## src/rtl/bf_loop_unit.sv

```systemverilog
// bf_loop_unit: bracket-resolving stage between instruction fetch and decode of the Brainfuck core.
// Ports:
//    i_clk, i_reset              rising-edge clock, asynchronous active-high reset
//    i_op_pc, i_op, i_op_valid   opcode and its address from fetch; o_op_ack consumes it
//    o_out_op, o_out_valid       opcode forwarded to decode; i_out_ack accepts it
//    i_cell_valid, i_cell_zero   current data cell state, meaningful once downstream is drained
//    o_pc_load, o_pc_d           one-cycle program counter redirect for a repeating loop
//    o_flush                     one-cycle strobe telling fetch to discard its in-flight opcode
//    o_level                     return-stack occupancy
//    o_err                       sticky structural error (stack over/underflow, skip nesting overflow)
module bf_loop_unit #(
   parameter int IA_WIDTH = 12,
   parameter int ID_WIDTH = 8,
   parameter int DEPTH = 16,
   parameter int SKIP_WIDTH = 8,
   parameter logic [ID_WIDTH-1:0] OP_OPEN = 'h5B,
   parameter logic [ID_WIDTH-1:0] OP_CLOSE = 'h5D,
   localparam int LW = $clog2(DEPTH + 1)
) (
   input  logic                i_clk,
   input  logic                i_reset,
   input  logic [IA_WIDTH-1:0] i_op_pc,
   input  logic [ID_WIDTH-1:0] i_op,
   input  logic                i_op_valid,
   output logic                o_op_ack,
   output logic [ID_WIDTH-1:0] o_out_op,
   output logic                o_out_valid,
   input  logic                i_out_ack,
   input  logic                i_cell_valid,
   input  logic                i_cell_zero,
   output logic                o_pc_load,
   output logic [IA_WIDTH-1:0] o_pc_d,
   output logic                o_flush,
   output logic [LW-1:0]       o_level,
   output logic                o_err
);
   localparam int AW = $clog2(DEPTH);
   typedef enum logic [2:0] {PASS, WAIT_OPEN, WAIT_CLOSE, SKIP, REDIRECT, ERROR} state_t;
   state_t r_state;
   logic [IA_WIDTH-1:0] r_stack [DEPTH];
   logic [IA_WIDTH-1:0] r_open_pc;
   logic [IA_WIDTH-1:0] r_pc_d;
   logic [SKIP_WIDTH-1:0] r_skip;
   logic [LW-1:0] r_level;
   logic [ID_WIDTH-1:0] r_out_op;
   logic r_out_valid, r_pc_load, r_flush, r_err;
   logic w_open, w_close, w_bracket, w_ready, w_full, w_ack, w_fwd, w_push;
   logic [AW-1:0] w_top;
   assign w_open = i_op == OP_OPEN;
   assign w_close = i_op == OP_CLOSE;
   assign w_bracket = w_open || w_close;
   // The cell may only be judged once every forwarded opcode has left this stage.
   assign w_ready = !r_out_valid && i_cell_valid;
   assign w_full = r_level == LW'(DEPTH);
   assign w_top = AW'(r_level - LW'(1));
   // Brackets wait for an empty output register; other opcodes may overlap a draining one.
   assign w_ack = !i_reset && i_op_valid &&
                  (r_state == SKIP || (r_state == PASS && (!r_out_valid || (!w_bracket && i_out_ack))));
   assign w_fwd = w_ack && r_state == PASS && !w_bracket;
   assign w_push = r_state == WAIT_OPEN && w_ready && !i_cell_zero && !w_full;
   // Return addresses need no reset: occupancy alone defines which entries are live.
   always_ff @(posedge i_clk)
      if (w_push) r_stack[AW'(r_level)] <= r_open_pc;
   always_ff @(posedge i_clk or posedge i_reset) begin
      if (i_reset) begin
         r_state <= PASS;
         r_open_pc <= '0;
         r_pc_d <= '0;
         r_skip <= '0;
         r_level <= '0;
         r_out_op <= '0;
         r_out_valid <= 1'b0;
         r_pc_load <= 1'b0;
         r_flush <= 1'b0;
         r_err <= 1'b0;
      end else begin
         r_pc_load <= 1'b0;
         r_flush <= 1'b0;
         if (w_fwd) begin
            r_out_op <= i_op;
            r_out_valid <= 1'b1;
         end else if (i_out_ack) r_out_valid <= 1'b0;
         case (r_state)
            PASS:
               if (w_ack && w_bracket) begin
                  r_open_pc <= i_op_pc;
                  r_state <= w_open ? WAIT_OPEN : WAIT_CLOSE;
               end
            WAIT_OPEN:
               if (w_ready) begin
                  if (i_cell_zero) begin
                     r_skip <= SKIP_WIDTH'(1);
                     r_state <= SKIP;
                  end else if (w_full) begin
                     r_err <= 1'b1;
                     r_state <= ERROR;
                  end else begin
                     r_level <= r_level + LW'(1);
                     r_state <= PASS;
                  end
               end
            WAIT_CLOSE:
               if (w_ready) begin
                  if (r_level == '0) begin
                     r_err <= 1'b1;
                     r_state <= ERROR;
                  end else if (i_cell_zero) begin
                     r_level <= r_level - LW'(1);
                     r_state <= PASS;
                  end else begin
                     // Loop repeats: resume at the opcode after the matching '['.
                     r_pc_d <= r_stack[w_top] + IA_WIDTH'(1);
                     r_pc_load <= 1'b1;
                     r_flush <= 1'b1;
                     r_state <= REDIRECT;
                  end
               end
            REDIRECT: r_state <= PASS;
            SKIP:
               if (w_ack && w_open) begin
                  if (&r_skip) begin
                     r_err <= 1'b1;
                     r_state <= ERROR;
                  end else r_skip <= r_skip + SKIP_WIDTH'(1);
               end else if (w_ack && w_close) begin
                  r_skip <= r_skip - SKIP_WIDTH'(1);
                  if (r_skip == SKIP_WIDTH'(1)) r_state <= PASS;
               end
            ERROR: r_state <= ERROR;
            default: r_state <= ERROR;
         endcase
      end
   end
   assign o_op_ack = w_ack;
   assign o_out_op = r_out_op;
   assign o_out_valid = r_out_valid;
   assign o_pc_load = r_pc_load;
   assign o_pc_d = r_pc_d;
   assign o_flush = r_flush;
   assign o_level = r_level;
   assign o_err = r_err;
endmodule

```

## config.mk

```make
export PLATFORM = ihp-sg13g2
export DESIGN_NAME = bf_loop_unit
export DESIGN_NICKNAME = d
export VERILOG_FILES = /design/src/rtl/bf_loop_unit.sv
export SDC_FILE = /design/constraint.sdc
export NUM_CORES = 1
export LEC_CHECK = 0
export BUFFER_PORTS_ARGS = -buffer_cell sg13g2_buf_4
export CAP_MARGIN = 40
export CELL_PAD_IN_SITES_DETAIL_PLACEMENT = 0
export CELL_PAD_IN_SITES_GLOBAL_PLACEMENT = 1
export CORE_AREA = 22 22 225 228
export DETAILED_ROUTE_END_ITERATION = 16
export DIE_AREA = 0 0 247 250
export GPL_TIMING_DRIVEN = 0
export PLACE_DENSITY = 0.88
export REMOVE_ABC_BUFFERS = 1
export SYNTH_ARGS = -nofsm -noshare
export SYNTH_HDL_FRONTEND = slang
export SYNTH_SLANG_ARGS = --single-unit
```

## constraint.sdc

```tcl
create_clock -name i_clk -period 2.8 [get_ports i_clk]
set_input_delay 0.28 -clock i_clk [delete_from_list [all_inputs] [get_ports i_clk]]
set_output_delay 0.28 -clock i_clk [all_outputs]
set_load 0.02 [all_outputs]
```

==> results of run 1 <==
-- final cells by class --
type / count / area [µm²]
fillers: 1941 / 16200
repair buffers: 170 / 1640
tie cells: 192 / 1390
clock buffers: 42 / 1710
multi-input cells: 512 / 8350
flip-flops and latches: 243 / 11900
inverters: 29 / 158
-- flip-flops by register name, indices dropped and copies added (netlist names) --
register / flops
r_state: 3
r_stack: 192
o_err: 1
o_out_valid: 1
r_skip: 8
o_level: 5
r_open_pc: 12
o_out_op: 8
o_pc_d: 12
o_flush: 1
-- through the flow --
stage | area (µm²) | setup TNS [ps] | worst slack [ps]
3_3_place_gp | 22600 | -160680 | -2190
4_1_cts | 25100 | 0 | 82.8
5_1_grt | 25200 | 0 | 23.4
3_5_place_dp | 23400 | -25.8 | -25.8
6_report | 25200 | 0 | 230
2_1_floorplan | 21800 | -6300 | -760
-- cell usage after synthesis, types with 2 or more instances --
library cell / number
a21oi_1: 16
xnor2_1: 10
and2_1: 9
buf_4: 2
nor2b_1: 16
buf_1: 72
a22oi_1: 5
nand2_1: 36
and4_1: 4
or3_1: 7
buf_2: 11
nand2b_1: 7
a21o_1: 7
mux4_1: 49
nor3_1: 14
o21ai_1: 27
buf_8: 4
nand3_1: 15
inv_1: 29
a221oi_1: 10
nor2_1: 20
xor2_1: 9
nand3b_1: 5
nor4_1: 6
mux2_1: 228
dfrbpq_1: 243
nand4_1: 6
-- power by group --
| group | switching, W | total (W) | internal [W] |
|---|---|---|---|
| clock | 0.00101 | 0.00296 | 0.00194 |
| sequential | 0.0000000000000000000197 | 0.00469 | 0.00469 |
| combinational | 0.0000520 | 0.0000739 | 0.0000217 |
-- kinds of logic (layout without fill, tap and decap cells) --
| family | Yosys count | after routing | share of synthesized area (%) |
|---|---|---|---|
| other | 1 | 192 | 0.0343 |
| xor gates and xnor gates | 19 | 19 | 1.30 |
| AOI/OAI and AO/OA | 65 | 65 | 3.21 |
| muxes | 277 | 277 | 28.4 |
| buffers and inverters | 118 | 241 | 4.27 |
| DFF | 243 | 243 | 56.3 |
| and+or+nand+nor | 151 | 151 | 6.55 |
-- layer usage --
metal	part of all wire, %	track usage, %	vias to the layer above
Metal1	-	-	3825
Metal2	53	21.7	3533
Metal3	44	14.1	151
Metal4	2.9	0.585	2
Metal5	0.0024	0	-
-- critical path, cell delays in order (launching register included) --
cell and delay [ps]:
dfrbpq_1 160, buf_1 130, buf_1 160, buf_1 200, nor3_2 160, xnor2_1 190
buf_1 320, mux4_1 270, or3_1 200, nor4_2 130, buf_2 150, nand4_1 130
xnor2_1 130, mux2_1 120
-- path summary, 6_finish.rpt --
path	from	to	slack, ps	depth (start not counted)
min in group asynchronous	i_reset	r_open_pc[4]	530	3
max in group asynchronous	i_reset	o_flush	1700	5
worst min register to register	o_pc_d[10]	o_pc_d[10]	290	2
worst max register to register	o_level[1]	o_pc_d[11]	230	13
worst min-delay path	i_out_ack	o_out_valid	140	2
worst max-delay path	o_level[1]	o_pc_d[11]	230	13
-- repair_timing --
item                                    4_1_cts  5_1_grt
setup buffers                                 0        3
pin swaps                                     0        2
hold endpoints to repair                      0        0
endpoints found under the setup margin        2        3
gates resized for setup                       1        3
hold buffers                                  0        0
cloned                                        0        0
==> results.cfg, run 1 <==
[status]
status = finished, final reports clean

[critical_path]
crit_fanout = 8
crit_type = reg -> reg
required_ps = 2970
cp-start-kind = flip-flop
critPathCaptureType = flip-flop
arrival_ps = 2740

[sta]
tightest_slew_ps = 466
finalCriticalPeriod_ps = 2570
setup_viol = 0
skew_ps = 7.63
slew_violations = 0
drv_fanout = 0
rsz0062_at_grt = false
post-route-period-util_pct = 91.8
hold_ws_ps = 137
hold_violations = 0
timing.fmax_mhz = 389
maxSlewHeadroom_pct = 81.4

[cts]
root_buffer = buf_8
cts_max_path_buffers = 3
clkLatencyLatePin_ps = 290
h-tree-depth = 3
clock_sinks = 243
clk_pin_slew_ps = 30
numCtsBuffers = 40
cts_tree = built

[pwr]
finalPower_w = 0.00772
power_density_nw_per_um2 = 307
vdd.ir_drop.worst_mv = 4.40
p_leak_nw = 1190

[final_layout]
final_common_cell = dfrbpq_1
layout_common_cells = 243 x dfrbpq_1, 228 x mux2_1, 192 x tiehi, 111 x buf_1, 55 x buf_4
fin_util_pct = 60.8
final_layout_size_suffix_gt1_share_pct = 8.84
stdcell_count = 1188
syn2layout_area_growth_pct = 18.9
fin_nets = 1214
num_antenna_cells = 0

[die]
chipWidth_um = 247
nWellTaps = 0
core_area_um2 = 41300
ios = 56
num_rows = 54
dieHeight_um = 250
die_area_um2 = 61800
start_util_pct = 51.2

[yosys]
syn_area_um2 = 21200
syn_inst = 874
synth_warnings = 1
ys_types = 34
yosysSeqAreaShare_pct = 56.3
yosys.area.top_type = dfrbpq_1
synthFlopType = dfrbpq_1
yosys-top-cells-area = dfrbpq_1 56%, mux2_1 20%, mux4_1 8.8%
synth.avg_cell_area_um2 = 24.2
synth_top_area_share_pct = 56.3
ys_seq_elements = 243

[grt]
grt_max_degree = 9
antenna_found_initial = 0
grt_pass1_vias = 7962
overflow = 0
grt_pass1_wl_mm = 61.3
track_usage_pct = 8.88

[drt]
drtPass1Iterations = 5
post-route-drc-count = 0
vias = 7511
wl_metal2_mm = 21.8
route.metal4.wl_mm = 1.18
dr_wl_metal3_mm = 18.4
avgViaCountPerCell = 6.32
routedWlPerCell_um = 34.8
wirelength_mm = 41.4
drt_iter0_markers = 350
ant_nets = 0

[placed_design]
hpwl_mm = 30.5
place_inst = 1143
gp_congestion = 0.531
portBuffers = 55

[flow_run]
max_cap_violations = 0

[hold_path]
hold_class = in -> reg
Note: power is estimated with default switching activity, not from simulation.
==> inputs of run 2 (changes only) <==
--- a/config.mk
+++ b/config.mk
@@ -11,7 +11,7 @@
 export CELL_PAD_IN_SITES_GLOBAL_PLACEMENT = 1
-export CORE_AREA = 22 22 225 228
+export CORE_AREA = 22 22 253 256
 export DETAILED_ROUTE_END_ITERATION = 16
-export DIE_AREA = 0 0 247 250
+export DIE_AREA = 0 0 275 278
 export GPL_TIMING_DRIVEN = 0
-export PLACE_DENSITY = 0.88
+export PLACE_DENSITY = 0.72
 export REMOVE_ABC_BUFFERS = 1
==> constraint.sdc (replaced) <==
create_clock -name i_clk -period 2.8 [get_ports i_clk]
set_input_delay 0.14 -clock i_clk [delete_from_list [all_inputs] [get_ports i_clk]]
set_output_delay 0.14 -clock i_clk [all_outputs]
set_load 0.02 [all_outputs]
==> results.cfg, run 2 (synthesized netlist as in run 1, its figures left out) <==
[status]
status = finished, final reports clean

[grt]
track_usage_pct = 7.26
grt_max_degree = 9
antenna_found_initial = 0
grt_pass1_vias = 7903
overflow = 0
grt_pass1_wl_mm = 61.9

[sta]
finalCriticalPeriod_ps = 2620
slew_violations = 0
maxSlewHeadroom_pct = 83.2
skew_ps = 9.70
timing.fmax_mhz = 382
tns_ps = 0
timing.final.ws_setup_ps = 180
hold_ws_ps = 39.4
post-route-period-util_pct = 93.6
drv_fanout = 0
tightest_slew_ps = 422
hold_violations = 0
rsz0062_at_grt = false
setup_viol = 0

[die]
num_rows = 61
chipWidth_um = 275
dieHeight_um = 278
die_area_um2 = 76500
start_util_pct = 39.7
ios = 56
nWellTaps = 0
core_area_um2 = 53200

[drt]
avgViaCountPerCell = 6.18
vias = 7346
ant_nets = 0
drt_iter0_markers = 343
post-route-drc-count = 0
routedWlPerCell_um = 35.3
wirelength_mm = 41.9
drtPass1Iterations = 4

[pwr]
p_seq_share_pct = 60.5
power_frac_comb_pct = 1.0
vdd.ir_drop.worst_mv = 3.27
clkPwrFrac_pct = 38.5
p_int_w = 0.00666
p_switching_w = 0.00109
p_leak_nw = 1920
finalPower_w = 0.00775
power_density_nw_per_um2 = 308
power.share.switching_pct = 14.0

[final_layout]
regMostFlops = r_stack
final_layout_size_suffix_gt1_share_pct = 9.09
num_antenna_cells = 0
syn2layout_area_growth_pct = 18.9
fin_nets = 1214
final_common_cell = dfrbpq_1
n_fill_cell = 2945
final_area_um2 = 25200
layout_common_cells = 243 x dfrbpq_1, 228 x mux2_1, 192 x tiehi, 107 x buf_1, 55 x buf_4
largest_register_ffs = 192

[hold_path]
hold_path_end = r_open_pc[8]
hold_class = in -> reg
hold_path.startpoint = i_op_pc[8]
hold_depth = 2

[cts]
cts_max_path_buffers = 3
cts_tree = built
clock_sinks = 243
h-tree-depth = 3
clkLatencyLatePin_ps = 300
root_buffer = buf_8
clk_pin_slew_ps = 30
numCtsBuffers = 40

[critical_path]
reg2reg_from = o_level[0]
r2r_setup_slack_ps = 180
critPathCaptureType = flip-flop
crit_type = reg -> reg
arrival_ps = 2780
required_ps = 2960
r2r_cells = 13
crit_fanout = 8
cp-start-kind = flip-flop
r2r_end = o_pc_d[9]

[placed_design]
portBuffers = 55
gp_congestion = 0.509
hpwl_mm = 31.6
dpl_cell_area_um2 = 23400
dp_slack_ps = -175

[flow_run]
max_cap_violations = 0
run 2: power groups by stage:
| stage | Clock (W) | Combinational (W) | Sequential (W) |
|---|---|---|---|
| 6_report | 0.00298 | 0.0000750 | 0.00469 |
| 5_1_grt | 0.00312 | 0.0000859 | 0.00469 |
| 4_1_cts | 0.00301 | 0.0000713 | 0.00469 |
| 3_5_place_dp | 0 | 0.0000701 | 0.00473 |
| 3_3_place_gp | 0 | 0.0000646 | 0.00473 |
| 2_1_floorplan | 0 | 0.0000386 | 0.00473 |
run 2: how the worst max path moves through the flow:
stage	start	to	slack [ps]	depth (start not counted)
global placement	o_level[1]	o_pc_d[11]	-2290	8
floorplan	o_level[1]	o_pc_d[11]	-760	8
finish	o_level[0]	o_pc_d[9]	180	13
detailed placement	o_level[1]	o_pc_d[11]	-180	12
CTS	o_level[1]	o_pc_d[10]	50	13
global route	o_level[0]	o_pc_d[10]	8	13
run 2: metal layers:
metal | up-vias | GRT usage, % | wire, µm
Metal3 | 125 | 12.0 | 19500
Metal2 | 3407 | 17.5 | 21000
Metal4 | 0 | 0.108 | 1400
Metal1 | 3814 | - | -
Metal5 | - | 0 | 0
run 2: through the flow:
step                util, %  instances
CTS                    47.2       1186
global route           47.3       1188
detailed placement     43.9       1141
finish                 47.3       1188
global placement       42.4       1031
floorplan                 -        976
run 2: what timing repair did:
item | 4_1_cts | 5_1_grt
pin swaps | 1 | 2
setup buffers | 2 | 2
endpoints found under the hold margin | 1 | 0
hold buffers | 1 | 0
endpoints found under the setup margin | 4 | 7
cloned | 0 | 0
gates resized for setup | 4 | 3
run 2: critical path, stage by stage, from the launching register on:
cell	delay, ps
dfrbpq_1	180
buf_1	160
buf_1	180
buf_1	220
nor2_1	120
xor2_1	120
buf_2	220
mux4_1	380
or3_1	190
nor4_2	220
buf_2	160
nand3_1	120
xor2_1	130
o21ai_1	80
run 2: cell type report:
| class | instances | area [µm²] | area share [%] |
|---|---|---|---|
| Inverter | 29 | 158 | 0.627 |
| Multi-Input combinational cell | 512 | 8350 | 33.2 |
| Sequential cell | 243 | 11900 | 47.3 |
| Clock buffer | 42 | 1710 | 6.79 |
| Tie cell | 192 | 1390 | 5.54 |
| Timing Repair Buffer | 170 | 1650 | 6.57 |
==> inputs of run 3 (changes only) <==
Settings changed: SETUP_SLACK_MARGIN from default to 0.2.
==> results.cfg, run 3 (synthesized netlist as in run 1, its figures left out) <==
[status]
status = finished, final reports clean

[sta]
setup_viol = 0
drv_fanout = 0
slew_violations = 0
timing.final.ws_setup_ps = 312
tightest_slew_ps = 443
maxSlewHeadroom_pct = 82.3
finalCriticalPeriod_ps = 2490
hold_violations = 0
rsz0062_at_grt = false
post-route-period-util_pct = 88.9
skew_ps = 9.61
timing.fmax_mhz = 402
hold_ws_ps = 39.2

[hold_path]
hold_path.startpoint = i_op_pc[8]
hold_depth = 2
hold_path_end = r_open_pc[8]
hold_class = in -> reg

[grt]
track_usage_pct = 7.26
overflow = 0
grt_pass1_vias = 7915
grt_max_degree = 9
antenna_found_initial = 0
grt_pass1_wl_mm = 61.9

[drt]
drtPass1Iterations = 4
ant_nets = 0
route.metal4.wl_um = 839
wirelength_mm = 41.9
routedWlPerCell_um = 35.1
dr_wl_metal3_mm = 19.5
avgViaCountPerCell = 6.18
vias = 7378
drt_iter0_markers = 349
post-route-drc-count = 0
wl_metal2_mm = 21.6

[final_layout]
syn2layout_area_growth_pct = 19.3
final_common_cell = dfrbpq_1
layout_common_cells = 243 x dfrbpq_1, 228 x mux2_1, 192 x tiehi, 109 x buf_1, 56 x buf_4
fin_nets = 1220
largest_register_ffs = 192
final_layout_size_suffix_gt1_share_pct = 9.38
num_antenna_cells = 0
regMostFlops = r_stack

[die]
dieHeight_um = 278
core_area_um2 = 53200
nWellTaps = 0
die_area_um2 = 76500
chipWidth_um = 275
num_rows = 61
start_util_pct = 39.7
ios = 56

[pwr]
power_density_nw_per_um2 = 307
finalPower_w = 0.00775
p_leak_nw = 1910
vdd.ir_drop.worst_mv = 3.29

[critical_path]
critPathCaptureType = flip-flop
crit_type = reg -> reg
r2r_cells = 14
reg2reg_from = o_level[1]
cp-start-kind = flip-flop
crit_fanout = 8
required_ps = 2960
r2r_setup_slack_ps = 310
arrival_ps = 2650
r2r_end = o_pc_d[9]

[cts]
h-tree-depth = 3
cts_tree = built
clk_pin_slew_ps = 30
numCtsBuffers = 40
root_buffer = buf_8
clkLatencyLatePin_ps = 300
clock_sinks = 243
cts_max_path_buffers = 3

[placed_design]
portBuffers = 55
gp_congestion = 0.509
hpwl_mm = 31.6
dp_slack_ps = -175

[flow_run]
max_cap_violations = 0
==> run 3: changes by cell type in the layout (fill, tap and decap cells not counted) <==
cell / delta
buf_1: +2
buf_8: +2
buf_2: +1
buf_4: +1
==> run 3: what timing repair did <==
item	4_1_cts	5_1_grt
hold endpoints to repair	1	0
pin swaps	3	3
resized for setup	8	6
hold buffers	1	0
setup buffers	4	6
endpoints found under the setup margin	9	6
==> run 3: layer usage <==
metal   vias to the layer above  part of all wire, %  track usage (%)
Metal3                      120                   46             12.0
Metal1                     3829                    -                -
Metal5                        -                0.033                0
Metal2                     3427                   52             17.5
Metal4                        2                  2.0            0.108
==> run 3: where the power goes <==
group | total (W) | internal (W) | switching, W
Sequential | 0.00469 | 0.00469 | 0.0000000000000000000214
Clock | 0.00298 | 0.00195 | 0.00104
Combinational | 0.0000749 | 0.0000227 | 0.0000520
==> run 3: area by class of cell <==
class                   count  area (µm²)
clock buffers              42        1710
fillers                  2941       28000
inverters                  29         158
multi-input cells         512        8350
flip-flops and latches    243       11900
tie cells                 192        1390
repair buffers            176        1740
==> run 3: metrics by stage <==
step,std cells,TNS [ps],util (%),instance area [µm²]
2_1_floorplan,976,-6300,-,21800
6_report,1194,0,47.4,25300
3_5_place_dp,1141,-349,43.9,23400
3_3_place_gp,1031,-188340,42.4,22600
4_1_cts,1188,0,47.3,25200
5_1_grt,1194,0,47.4,25300
==> run 3: how the worst max path moves through the flow <==
stage	slack [ps]	cells past startpoint	to	from
after floorplan	-760	8	o_pc_d[11]	o_level[1]
after global placement	-2290	8	o_pc_d[11]	o_level[1]
after detailed placement	-180	12	o_pc_d[11]	o_level[1]
after CTS	210	13	o_pc_d[10]	o_level[0]
after global routing	200	14	o_pc_d[10]	o_level[1]
final	310	14	o_pc_d[9]	o_level[1]
==> run 3: critical path: stages, from the launching register on <==
cell	delay, ps
dfrbpq_1	170
buf_1	130
buf_2	180
buf_2	170
nor2_1	130
xor2_1	230
buf_8	170
mux4_1	310
or3_1	180
nor4_2	140
buf_2	130
buf_2	100
nand3_1	120
xor2_1	130
o21ai_1	80
